[src/rtl/shifter_ctrl.sv]
// shifter_ctrl: burst sequencer for the memory lane-rotate shifter.
// Define SHIFTER_CTRL_PERF_EN to add stall/bubble performance counters.
module shifter_ctrl #(
  parameter int DATA_WIDTH = 16,
  parameter int NUM_DATA   = 4,
  parameter int CTRL_WIDTH = $clog2(NUM_DATA),
  parameter int LEN_WIDTH  = 8
) (
  input  logic                  ACLK,
  input  logic                  ARESETN,
  input  logic                  CMD_VALID,
  output logic                  CMD_READY,
  input  logic [CTRL_WIDTH-1:0] CMD_OFFSET,
  input  logic [CTRL_WIDTH-1:0] CMD_STRIDE,
  input  logic [LEN_WIDTH-1:0]  CMD_LEN,
  input  logic                  BEAT_VALID,
  output logic                  BEAT_READY,
  output logic                  SHIFT_RD_EN,
  output logic [CTRL_WIDTH-1:0] SHIFT_CTRL,
  output logic                  OUT_VALID,
  input  logic                  OUT_READY,
  output logic                  OUT_LAST,
  output logic                  BUSY,
  output logic                  DONE
`ifdef SHIFTER_CTRL_PERF_EN
  ,
  output logic [31:0]           PERF_STALL_CNT,
  output logic [31:0]           PERF_BUBBLE_CNT
`endif
);

  if (DATA_WIDTH < 1 || NUM_DATA < 2 ||
      (NUM_DATA & (NUM_DATA - 1)) != 0 ||
      CTRL_WIDTH != $clog2(NUM_DATA)) begin : g_param_chk
    $error("shifter_ctrl: illegal parameters");
  end

  localparam logic [1:0] S_IDLE  = 2'd0;
  localparam logic [1:0] S_RUN   = 2'd1;
  localparam logic [1:0] S_DRAIN = 2'd2;

  logic [1:0]            state;
  logic [CTRL_WIDTH-1:0] offset;
  logic [CTRL_WIDTH-1:0] stride;
  logic [CTRL_WIDTH-1:0] ctrl_q;
  logic [LEN_WIDTH-1:0]  remaining;
  logic                  out_valid;
  logic                  out_last;
  logic                  done;
  logic                  in_idle;
  logic                  in_run;
  logic                  in_drain;
  logic                  beat_hs;
  logic                  out_hs;
  logic                  last_beat;

  assign in_idle   = state == S_IDLE;
  assign in_run    = state == S_RUN;
  assign in_drain  = state == S_DRAIN;
  assign last_beat = remaining == LEN_WIDTH'(1);

  // One output slot: a new beat may enter only if the slot frees this cycle.
  assign BEAT_READY  = in_run && (!out_valid || OUT_READY);
  assign beat_hs     = BEAT_VALID && BEAT_READY;
  assign out_hs      = out_valid && OUT_READY;
  assign SHIFT_RD_EN = beat_hs;
  assign SHIFT_CTRL  = beat_hs ? offset : ctrl_q;
  assign CMD_READY   = in_idle;
  assign BUSY        = !in_idle;
  assign OUT_VALID   = out_valid;
  assign OUT_LAST    = out_last;
  assign DONE        = done;

  always_ff @(posedge ACLK or negedge ARESETN) begin
    if (!ARESETN) begin
      state     <= S_IDLE;
      offset    <= '0;
      stride    <= '0;
      remaining <= '0;
      ctrl_q    <= '0;
      done      <= 1'b0;
    end else begin
      done <= 1'b0;
      unique case (1'b1)
        in_idle: begin
          if (CMD_VALID) begin
            offset    <= CMD_OFFSET;
            stride    <= CMD_STRIDE;
            remaining <= CMD_LEN;
            if (CMD_LEN == '0) done  <= 1'b1;
            else               state <= S_RUN;
          end
        end
        in_run: begin
          if (beat_hs) begin
            ctrl_q    <= offset;
            offset    <= offset + stride;
            remaining <= remaining - LEN_WIDTH'(1);
            if (last_beat) state <= S_DRAIN;
          end
        end
        in_drain: begin
          if (out_hs) begin
            state <= S_IDLE;
            done  <= 1'b1;
          end
        end
        default: state <= S_IDLE;
      endcase
    end
  end

  always_ff @(posedge ACLK or negedge ARESETN) begin
    if (!ARESETN) begin
      out_valid <= 1'b0;
      out_last  <= 1'b0;
    end else if (beat_hs) begin
      out_valid <= 1'b1;
      out_last  <= last_beat;
    end else if (OUT_READY) begin
      out_valid <= 1'b0;
      out_last  <= 1'b0;
    end
  end

`ifdef SHIFTER_CTRL_PERF_EN
  logic [31:0] stall_cnt;
  logic [31:0] bubble_cnt;

  always_ff @(posedge ACLK or negedge ARESETN) begin
    if (!ARESETN) begin
      stall_cnt  <= '0;
      bubble_cnt <= '0;
    end else if (in_idle && CMD_VALID) begin
      stall_cnt  <= '0;
      bubble_cnt <= '0;
    end else if (in_run) begin
      if (BEAT_VALID && !BEAT_READY && stall_cnt != '1)
        stall_cnt <= stall_cnt + 32'd1;
      if (!BEAT_VALID && bubble_cnt != '1)
        bubble_cnt <= bubble_cnt + 32'd1;
    end
  end

  assign PERF_STALL_CNT  = stall_cnt;
  assign PERF_BUBBLE_CNT = bubble_cnt;
`endif

endmodule

[config.mk]
export PLATFORM = ihp-sg13g2
export DESIGN_NAME = shifter_ctrl
export DESIGN_NICKNAME = d
export VERILOG_FILES = /design/src/rtl/shifter_ctrl.sv
export SDC_FILE = /design/constraint.sdc
export NUM_CORES = 1
export LEC_CHECK = 0
export BUFFER_PORTS_ARGS = -buffer_cell sg13g2_buf_2
export CORE_AREA = 24 24 87 90
export DETAILED_ROUTE_END_ITERATION = 10
export DIE_AREA = 0 0 111 114
export PLACE_DENSITY = 0.79
export SYNTH_ARGS = -nofsm -noshare
export SYNTH_HDL_FRONTEND = slang
export SYNTH_SLANG_ARGS = --single-unit
[constraint.sdc]
create_clock -name ACLK -period 2.6 [get_ports ACLK]
set_input_delay 0.52 -clock ACLK [delete_from_list [all_inputs] [get_ports ACLK]]
set_output_delay 0.52 -clock ACLK [all_outputs]
set_load 0.05 [all_outputs]
== Word-level counts from Yosys, hierarchy flattened ==
Cells that the tools add are included.
Word-level totals
  register bits after elaboration: 19
  latch bits: 0
  RAM bits: 0
  memory bits (read-only): 0
  bits of input ports: 17
  output and inout bits: 9
  word-level logic and storage cells: 51
  memories kept: 0
Cells by class
  add/sub/neg operators: 2
  multipliers: 0
  div/mod/pow operators: 0
  magnitude comparators: 0
  equality and inequality tests: 8
  shift operators: 0
  multiplexer cells: 20
  bitwise logic cells: 0
  reductions and logical operators: 13
Operator list (number)
  two-way mux 2 bit: 8
  two-way mux 8 bit: 2
  one-hot mux 8 bit (2 select lines): 1
  == test 8 x 1 -> 1 bit (second input constant): 1
  zero test 8 bit: 1
  subtractor 8 x 1 -> 8 bit (second input constant): 1
  two-way mux 1 bit: 6
  inequality test 2 bit (second input constant): 3
  one-hot mux 2 bit (3 select lines): 1
  AND reduction 5 bit: 1
  inequality test 2 x 1 -> 1 bit (second input constant): 2
  one-hot mux 2 bit (2 select lines): 1
  nonzero test 2 bit: 2
  logical AND 1 bit: 3
  AND reduction 3 bit: 1
  adder 2 bit: 1
  == test 2 x 1 -> 1 bit (second input constant): 1
  == test 2 bit (second input constant): 1
  zero test 1 bit: 2
  zero test 2 bit: 1
  one-hot mux 1 bit (2 select lines): 1
  AND reduction 2 bit: 1
  logical OR 1 bit: 1

== Depth between registers and ports, before layout ==
Gate-level depths: netlist (run 1).
  depth in word-level cells: 6
  mapped depth: 7
  gate-level depth less buffers: 6

== Least setup slack after synthesis (run 1) ==
OpenSTA, ideal clock, no wires.
  path kind: in2out
  start: input port OUT_READY
  end: output port SHIFT_CTRL[0]
  arrival time: 1194 ps
  data required time: 2080 ps
  slack: 886 ps
  cell stages on the path: 4
  path buffers: 1
  path through: nand2b_1 nand3_1 buf_4 o21ai_1
Between the ends
  word-level cells in the longest chain between the ends: 4
Ends and longest elaborated chain
  from (decl): line 21  | input logic OUT_READY,
  logical OR 1 bit: line 63  | assign BEAT_READY = in_run && (!out_valid || OUT_READY);
  logical AND 1 bit: line 63
  logical AND 1 bit: line 64  | assign beat_hs = BEAT_VALID && BEAT_READY;
  two-way mux 2 bit
  to (decl): line 19  | output logic [CTRL_WIDTH-1:0] SHIFT_CTRL,
No other way between the ends.

== Worst setup path in the final report (run 1) ==
  start: register state[0]
  end: output port SHIFT_CTRL[0]
Between the ends
  word-level cells in the longest chain between the ends: 4
Ends and longest elaborated chain
  from (decl): line 42  | logic [1:0] state;
  from (signal assigned): line 76  | state <= S_IDLE;
  from (signal assigned): line 91  | else state <= S_RUN;
  from (signal assigned): line 99  | if (last_beat) state <= S_DRAIN;
  == test 2 x 1 -> 1 bit: line 58  | assign in_run = state == S_RUN;
  logical AND 1 bit: line 63
  logical AND 1 bit: line 64
  two-way mux 2 bit
No other way between the ends.

==> results of run 1 <==
## logic make-up after synthesis
logic type / synth area share
buffers and inverters: 0.0481
XOR/XNOR: 0.00785
multiplexers: 0.0196
AND/OR/NAND/NOR: 0.214
flip-flops: 0.504
AO/OA/AOI/OAI: 0.207
## flip-flops by register name, indices dropped and copies added, names as in the netlist
signal	cells
stride	2
OUT_LAST	1
state	2
remaining	8
offset	2
DONE	1
ctrl_q	2
OUT_VALID	1
## where the power goes
part	internal, mW	switching, mW
combinational	0.143	0.251
sequential	0.546	0.0621
clock	0.0394	0.0600
total	0.729	0.374
## per-stage QoR
step | hold WS (ns) | instances | setup slack [ns] | cell area, um2
after floorplan | 0.266 | 117 | 0.886 | 1850
after global placement | 0.278 | 146 | 0.802 | 2100
final | 0.301 | 152 | 0.751 | 2150
after CTS | 0.303 | 152 | 0.721 | 2150
after global routing | 0.320 | 152 | 0.598 | 2150
after detailed placement | 0.291 | 146 | 0.757 | 2100
## final cells by class
class	instances	area [um2]	area share
repair buffers	33	285	0.133
clock inverters	1	5.44	0.00254
flip-flops and latches	19	931	0.434
clock buffers	5	45.4	0.0211
multi-input cells	85	829	0.386
inverters	9	50.8	0.0237
## metal layers
layer,vias to the layer above,track usage,share of wire
Metal5,-,0,0
Metal4,0,0,0.017
Metal3,20,0.0651,0.44
Metal2,434,0.115,0.54
Metal1,502,-,-
## worst max-delay path by stage
stage	from	end	slack, ns	depth (start not counted)
final	state[0]$_DFFE_PN0P_	SHIFT_CTRL[0]	0.75	5
after global routing	state[0]$_DFFE_PN0P_	SHIFT_CTRL[0]	0.60	5
after CTS	state[0]$_DFFE_PN0P_	SHIFT_CTRL[0]	0.72	5
after detailed placement	OUT_READY	SHIFT_CTRL[0]	0.76	6
after global placement	OUT_READY	SHIFT_CTRL[1]	0.80	6
after floorplan	OUT_READY	SHIFT_CTRL[0]	0.89	4
## worst reg2reg max path, stage by stage, from the launching register on
cell	delay, ns
dfrbpq_1	0.25
nor2b_2	0.21
nand3_1	0.24
nand2_2	0.09
buf_1	0.18
buf_1	0.20
a21oi_1	0.10
a21oi_1	0.08
## placed cells by master, fill, tap and decap left out
master     n
nor2_1     3
a21oi_1    6
nor4_2     1
a22oi_1    7
dfrbpq_1  19
inv_2      1
nand3_1    6
nand2_2    2
nand2b_1   3
nor2b_1    3
and2_1     6
nand2_1    7
nor4_1     3
buf_1      8
xnor2_1    1
or2_1      2
a21o_1     2
inv_1      9
nor2b_2    1
nor3_1     1
o21ai_1   25
nand4_1    4
mux2_1     2
buf_2     30
==> reports/qor.csv, run 1 <==
metric;value;unit
status;finished, final reports clean;
slew_headroom;0.906;
diodes;0;
drtAntennaViolNets;0;
clockBufferDepth;2;
die_y;114;um
crit_path_top_delay_cell;dfrbpq_1;
via_count;956;
reg2regPathDepth;7;
cts_buffers;5;
hold_viol;0;
syn_nets;134;
coreArea;3800;um2
critPathTopFamily;simple AND/OR/NAND/NOR gates;
tightest_slew;0.236;ns
max-vdd-ir-drop;5360;uV
syn_to_final_growth;16.1;%
r2r_start;state[0]$_DFFE_PN0P_;
hpwl;3.01;mm
crit_fanout;7;
place.gp.congestion;0.528;
cts_tree;built;
cts_setup_buffers;0;
reg2reg_slack;1.12;ns
port_buffers;25;
postCtsHoldBufs;0;
firstDrtPassIters;4;
post-route-drc-count;0;
hold_start;ctrl_q[1]$_DFFE_PN0P_;
initial_core_util;0.486;
critical_path_class;reg -> out;
drive_above_1_share;0.230;
metal2_length;2.04;mm
pin_count;26;
viasPerCell;6.29;
reg2reg_to;remaining[5]$_DFFE_PN0P_;
synth_top_area_share;0.504;
die_w;111;um
totalPowerFinal;1.10;mW
ys.warnings.count;1;
wl;3.75;mm
grt_remaining_overflow;0;
syn_avg_cell_area;15.8;um2
grt_max_degree;9;
ctsResizeCount;0;
slew_violations;0;
cts_num_sinks;19;
grt_pass1_vias;902;
cts_root_buffer;buf_2;
antenna_found_initial;0;
wl_per_cell;24.7;um
syn_area;1850;um2
fin_worst_skew;0.00574;ns
nFillCells;222;
start_kind;flip-flop;
ys_ff_latch;19;
clk_pin_slew;0.05;ns
worstSkewPairLatency;0.19;ns
fin_tns_setup;0;ns
wl_metal3;1.65;mm
die-area;12700;um2
yosys.area.top_type;dfrbpq_1;
ys_seq_area_frac;0.504;
rsz0062_at_grt;false;
finalSetupViolations;0;
post_synth_most_frequent_cells;o21ai_1 (25), dfrbpq_1 (19), inv_1 (8);
arrival;1.33;ns
crit_required;2.08;ns
min_delay_path_depth;2;
post-route-util;0.564;
final_nets;170;
powerDensity;514;nW/um2
track_usage;0.0432;
max_freq;541;MHz
metal4_length;65;um
drv_fanout;0;
hold_path.class;reg -> reg;
drtIter0Drc;75;
post-route-period-util;0.711;
htreeDepth;2;
synth_cell_types;25;
synth_cells;117;
critical_path_buf_inv_count;2;
yosysMostFrequentCell;o21ai_1;
leakage;113;nW
crit_chain;nor2b_2 > nand3_1 > buf_1 > o21ai_1 > buf_2;
min_to;ctrl_q[1]$_DFFE_PN0P_;
taps;0;
synth_ff_type;dfrbpq_1;
synthTopCellsByArea;dfrbpq_1 (50%), o21ai_1 (12%), a22oi_1 (4.1%);
rows;16;
drv_cap;0;
cp_slowest_stage_delay;0.25;ns
grt_pass1_wl;5.79;mm
cp-end-kind;primary output;
period_minus_slack;1.85;ns
(Power assumes the default switching activity.)
==> run 2: changes to the inputs <==
CORE_AREA = default   (was 24 24 87 90)
CORE_MARGIN = 24   (was default)
CORE_UTILIZATION = 48   (was default)
DIE_AREA = default   (was 0 0 111 114)
PLACE_DENSITY = 0.83   (was 0.79)
clock period = 1.7 ns   (was 2.6 ns; I/O delays follow)
==> reports/qor.csv, run 2 (synthesis gave the netlist of run 1 again) <==
metric;value;unit;change
rows;15;;was 16
final_nets;171;;was 170
port_buffers;25;;unchanged
r2r_start;state[0]$_DFFE_PN0P_;;unchanged
finalSetupViolations;0;;unchanged
nFillCells;186;;was 222
firstDrtPassIters;4;;unchanged
post-route-drc-count;0;;unchanged
p_int;1.12;mW;was 729 uW
min_delay_path_depth;2;;unchanged
layout_commonest_cell;buf_2;;unchanged
cts_root_buffer;buf_2;;unchanged
track_usage;0.0456;;was 0.0432
place.gp.congestion;0.538;;was 0.528
grt_max_degree;9;;unchanged
die_y;110;um;was 114 um
die_w;110;um;was 111 um
drv_fanout;0;;unchanged
wl;3.83;mm;was 3.75 mm
tightest_slew;0.273;ns;was 0.236 ns
clk_pin_slew;0.05;ns;about the same
antenna_found_initial;0;;unchanged
start_kind;flip-flop;;unchanged
die-area;12100;um2;was 12700 um2
period_minus_slack;1.50;ns;
syn_to_final_growth;16.5;%;was 16.1%
hpwl;3.05;mm;was 3.01 mm
hold_start;ctrl_q[1]$_DFFE_PN0P_;;unchanged
crit_path_top_delay_cell;dfrbpq_1;;unchanged
max_freq;667;MHz;
switching_share;0.341;;was 0.339
grt_pass1_wl;6.08;mm;was 5.79 mm
p_comb_frac;0.360;;was 0.358
clock_power_share;0.093;;was 0.090
rsz0062_at_grt;false;;unchanged
viasPerCell;6.33;;was 6.29
pin_count;26;;unchanged
fin_tns_setup;0;ns;unchanged
worstSetupStartpoint;state[0]$_DFFE_PN0P_;;unchanged
max_flop_register;remaining;;unchanged
place_ws;0.246;ns;was 0.757 ns
crit_fanout;8;;was 7
power.share.sequential;0.547;;was 0.552
cp-end-kind;primary output;;unchanged
htreeDepth;2;;unchanged
crit_chain;nor2b_2 > nand3_1 > o21ai_1 > buf_2;;was nor2b_2 > nand3_1 > buf_1 > o21ai_1 > buf_2
drive_above_1_share;0.229;;was 0.230
initial_core_util;0.527;;was 0.486
taps;0;;unchanged
crit_required;1.36;ns;was 2.08 ns
cts_buffers;5;;unchanged
hold_viol;0;;unchanged
powerDensity;787;nW/um2;was 514 nW/um2
clockBufferDepth;2;;unchanged
via_count;968;;was 956
fin_worst_skew;0.0113;ns;was 0.00574 ns
leakage;96.3;nW;was 113 nW
diodes;0;;unchanged
final_cell_mix;buf_2 (30), o21ai_1 (25), dfrbpq_1 (19), inv_1 (9), buf_1 (9);;was buf_2 (30), o21ai_1 (25), dfrbpq_1 (19), inv_1 (9), buf_1 (8)
coreArea;3510;um2;was 3800 um2
postCtsHoldBufs;0;;unchanged
ctsResizeCount;0;;unchanged
totalPowerFinal;1.70;mW;was 1.10 mW
slew_violations;0;;unchanged
reg2regPathDepth;7;;unchanged
grt_remaining_overflow;0;;unchanged
worstSkewPairLatency;0.19;ns;about the same
largest_register_ff_count;8;;unchanged
grt_pass1_vias;938;;was 902
status;finished, final reports clean;;unchanged
max-vdd-ir-drop;4510;uV;was 5360 uV
hold_path.class;reg -> reg;;unchanged
switching_power;578;uW;was 374 uW
critical_path_class;reg -> out;;unchanged
drv_cap;0;;unchanged
cts_num_sinks;19;;unchanged
wl_per_cell;25.0;um;was 24.7 um
cp_slowest_stage_delay;0.25;ns;about the same
post-route-period-util;0.881;;
cts_tree;built;;unchanged
drtIter0Drc;88;;was 75
drtAntennaViolNets;0;;unchanged
cts_setup_buffers;0;;unchanged
slew_headroom;0.891;;was 0.906
layout_setup_ws;0.202;ns;was 0.751 ns
arrival;1.16;ns;was 1.33 ns
[run 2: changes by cell type in the layout (fill, tap and decap cells not counted), sizes merged]
cell  previous run  this run
buf             38        39
[run 2: layout make-up]
type                       instances  area, um2  area share
multi-input combinational         85        829       0.385
clock buffer                       5       45.4      0.0211
timing repair buffer              34        292       0.136
sequential                        19        931       0.432
inverter                           9       50.8      0.0236
clock inverter                     1       5.44     0.00253
[run 2: through the flow]
step | util | std cells | instance area (um2) | hold WS, ns
final | 0.613 | 153 | 2150 | 0.298
after CTS | 0.613 | 153 | 2150 | 0.299
after floorplan | - | 117 | 1850 | 0.266
after detailed placement | 0.599 | 147 | 2100 | 0.285
after global routing | 0.613 | 153 | 2150 | 0.311
after global placement | 0.599 | 147 | 2100 | 0.280
[run 2: path summary, 6_finish.rpt]
| check | end | slack, ns |
|---|---|---|
| max in group asynchronous | state[1]$_DFFE_PN0P_ | 1.04 |
| worst max register to register | remaining[3]$_DFFE_PN0P_ | 0.36 |
| worst min-delay path | ctrl_q[1]$_DFFE_PN0P_ | 0.30 |
| worst max-delay path | SHIFT_CTRL[1] | 0.20 |
| min in group asynchronous | stride[1]$_DFFE_PN0P_ | 0.36 |
| worst min register to register | ctrl_q[1]$_DFFE_PN0P_ | 0.30 |
[run 2: layer usage]
| layer | wire length [um] | global-route usage |
|---|---|---|
| Metal2 | 2040 | 0.117 |
| Metal5 | 0 | 0 |
| Metal3 | 1620 | 0.0695 |
| Metal4 | 175 | 0.00116 |
[run 2: worst max-delay path, delay by kind of cell, from the launching register on]
kind                   cells  cell delay, ns
AND/OR/NAND/NOR            2            0.39
buffers and inverters      1            0.18
flip-flops                 1            0.25
AO/OA/AOI/OAI              1            0.15
[run 2: power by group through the flow]
| stage | clock network (mW) | registers, mW | logic (mW) |
|---|---|---|---|
| 5_1_grt | 0.179 | 0.946 | 0.675 |
| 4_1_cts | 0.160 | 0.929 | 0.611 |
| 3_3_place_gp | 0 | 0.934 | 0.583 |
| 3_5_place_dp | 0 | 0.938 | 0.606 |
| 6_report | 0.157 | 0.928 | 0.610 |
| 2_1_floorplan | 0 | 0.923 | 0.447 |
==> run 3: changes to the inputs <==
CORE_AREA = 24 24 87 90   (was default)
CORE_MARGIN = default   (was 24)
CORE_UTILIZATION = default   (was 48)
DIE_AREA = 0 0 111 114   (was default)
PLACE_DENSITY = 0.79   (was 0.83)
clock period = 1.5 ns   (was 1.7 ns; I/O delays follow)
==> reports/qor.csv, run 3 (synthesis gave the netlist of run 1 again) <==
metric;value;unit;change
status;finished, final reports clean;;unchanged
die_y;114;um;was 110 um
cp_slowest_stage_delay;0.22;ns;was 0.25 ns
crit_fanout;8;;unchanged
crit_chain;nor2b_2 > nand3_1 > buf_8 > nand2_1 > o21ai_1 > buf_2;;was nor2b_2 > nand3_1 > o21ai_1 > buf_2
cts_buffers;5;;unchanged
viasPerCell;6.35;;was 6.33
taps;0;;unchanged
grt_pass1_wl;6.26;mm;was 6.08 mm
drtAntennaViolNets;0;;unchanged
powerDensity;891;nW/um2;was 787 nW/um2
clk_pin_slew;0.06;ns;was 0.05 ns
hold_path.class;in -> async;;was reg -> reg
wl;3.94;mm;was 3.83 mm
via_count;978;;was 968
crit_required;1.20;ns;was 1.36 ns
arrival;1.10;ns;was 1.16 ns
use_metal3;0.0696;;was 0.0695
critical_path_buf_inv_count;2;;was 1
grt_use_metal4;0;;was 0.00116
holdWs;0.285;ns;was 0.298 ns
place.gp.congestion;0.529;;was 0.538
max-vdd-ir-drop;5850;uV;was 4510 uV
cts_num_sinks;19;;unchanged
post-route-drc-count;0;;unchanged
finalSetupViolations;0;;unchanged
design_area;2180;um2;was 2150 um2
die-area;12700;um2;was 12100 um2
wl_per_cell;25.6;um;was 25.0 um
top_usage_layer;Metal2;;unchanged
cp-end-kind;primary output;;unchanged
drtIter0Drc;73;;was 88
max_flop_register;remaining;;unchanged
crit_path_top_delay_cell;dfrbpq_2;;was dfrbpq_1
coreArea;3800;um2;was 3510 um2
cts_setup_buffers;0;;unchanged
port_buffers;25;;unchanged
ctsResizeCount;0;;unchanged
slew_headroom;0.887;;was 0.891
drv_fanout;0;;unchanged
htreeDepth;2;;unchanged
drive_above_1_share;0.240;;was 0.229
hpwl;3.20;mm;was 3.05 mm
placed_area;2130;um2;was 2100 um2
hold_viol;0;;unchanged
postCtsHoldBufs;0;;unchanged
rsz0062_at_grt;false;;unchanged
nFillCells;214;;was 186
cts_root_buffer;buf_2;;unchanged
tightest_slew;0.283;ns;was 0.273 ns
worstSkewPairLatency;0.20;ns;was 0.19 ns
critPathTopFamily;simple AND/OR/NAND/NOR gates;;unchanged
worstSetupStartpoint;state[0]$_DFFE_PN0P_;;unchanged
pin_count;26;;unchanged
rows;16;;was 15
placed_cells;148;;was 147
slew_violations;0;;unchanged
final_cell_mix;buf_2 (29), o21ai_1 (25), dfrbpq_1 (18), inv_1 (9), buf_1 (9);;was buf_2 (30), o21ai_1 (25), dfrbpq_1 (19), inv_1 (9), buf_1 (9)
max_freq;717;MHz;
layout_commonest_cell;buf_2;;unchanged
fin_tns_setup;0;ns;unchanged
syn_to_final_growth;18.2;%;was 16.5%
use_metal2;0.125;;was 0.117
grt_pass1_vias;976;;was 938
period_minus_slack;1.40;ns;
diodes;0;;unchanged
start_kind;flip-flop;;unchanged
r2r_start;state[0]$_DFFE_PN0P_;;unchanged
grt_remaining_overflow;0;;unchanged
place_ws;0.176;ns;was 0.246 ns
fin_worst_skew;0.00820;ns;was 0.0113 ns
firstDrtPassIters;4;;unchanged
post-route-period-util;0.930;;
die_w;111;um;was 110 um
clockBufferDepth;2;;unchanged
drv_cap;0;;unchanged
final_nets;172;;was 171
critical_path_class;reg -> out;;unchanged
instances_no_fill;154;;was 153
initial_core_util;0.486;;was 0.527
leakage;111;nW;was 96.3 nW
cts_tree;built;;unchanged
track_usage;0.0467;;was 0.0456
largest_register_ff_count;8;;unchanged
antenna_found_initial;0;;unchanged
layout_setup_ws;0.104;ns;was 0.202 ns
grt_max_degree;9;;unchanged
[run 3: changes by cell type in the layout (fill, tap and decap cells not counted), sizes merged]
cell  previous run  this run
buf             39        40
[run 3: path summary, 6_finish.rpt]
check | endpoint | slack [ns] | cells past startpoint
min in group ACLK | DONE$_DFF_PN0_ | 0.29 | 1
worst min register to register | DONE$_DFF_PN0_ | 0.29 | 1
max in group asynchronous | state[1]$_DFFE_PN0P_ | 0.95 | 2
worst min-delay path | offset[0]$_DFFE_PN0P_ | 0.29 | 1
worst max register to register | remaining[4]$_DFFE_PN0P_ | 0.31 | 7
worst max-delay path | SHIFT_CTRL[0] | 0.10 | 6
[run 3: final cells by class]
type	instances	area, um2	area share
clock buffer	5	45.4	0.0208
timing repair buffer	35	321	0.147
inverter	9	50.8	0.0233
sequential	19	933	0.427
multi-input combinational	85	829	0.380
clock inverter	1	5.44	0.00249
[run 3: through the flow]
stage / power, mW / util
floorplan: 1.55 / -
global placement: 1.73 / 0.559
detailed placement: 1.77 / 0.559
CTS: 1.94 / 0.573
global route: 2.07 / 0.574
finish: 1.95 / 0.574
[run 3: worst register-to-register path, stage by stage (launching register included)]
cell and delay (ns):
dfrbpq_2 0.22, nor2b_2 0.12, nand3_1 0.17, buf_8 0.14, nand2_2 0.07, buf_1 0.18
o21ai_1 0.08, a22oi_1 0.09
[run 3: metal layers]
layer	vias up	routed length, um
Metal5	-	0
Metal4	0	68
Metal3	20	1670
Metal2	454	2210
Metal1	504	-
[run 3: where the power goes]
group          internal, mW  switching (mW)
clock                0.0683           0.111
sequential            0.949           0.107
combinational         0.267           0.443
total                  1.28           0.661
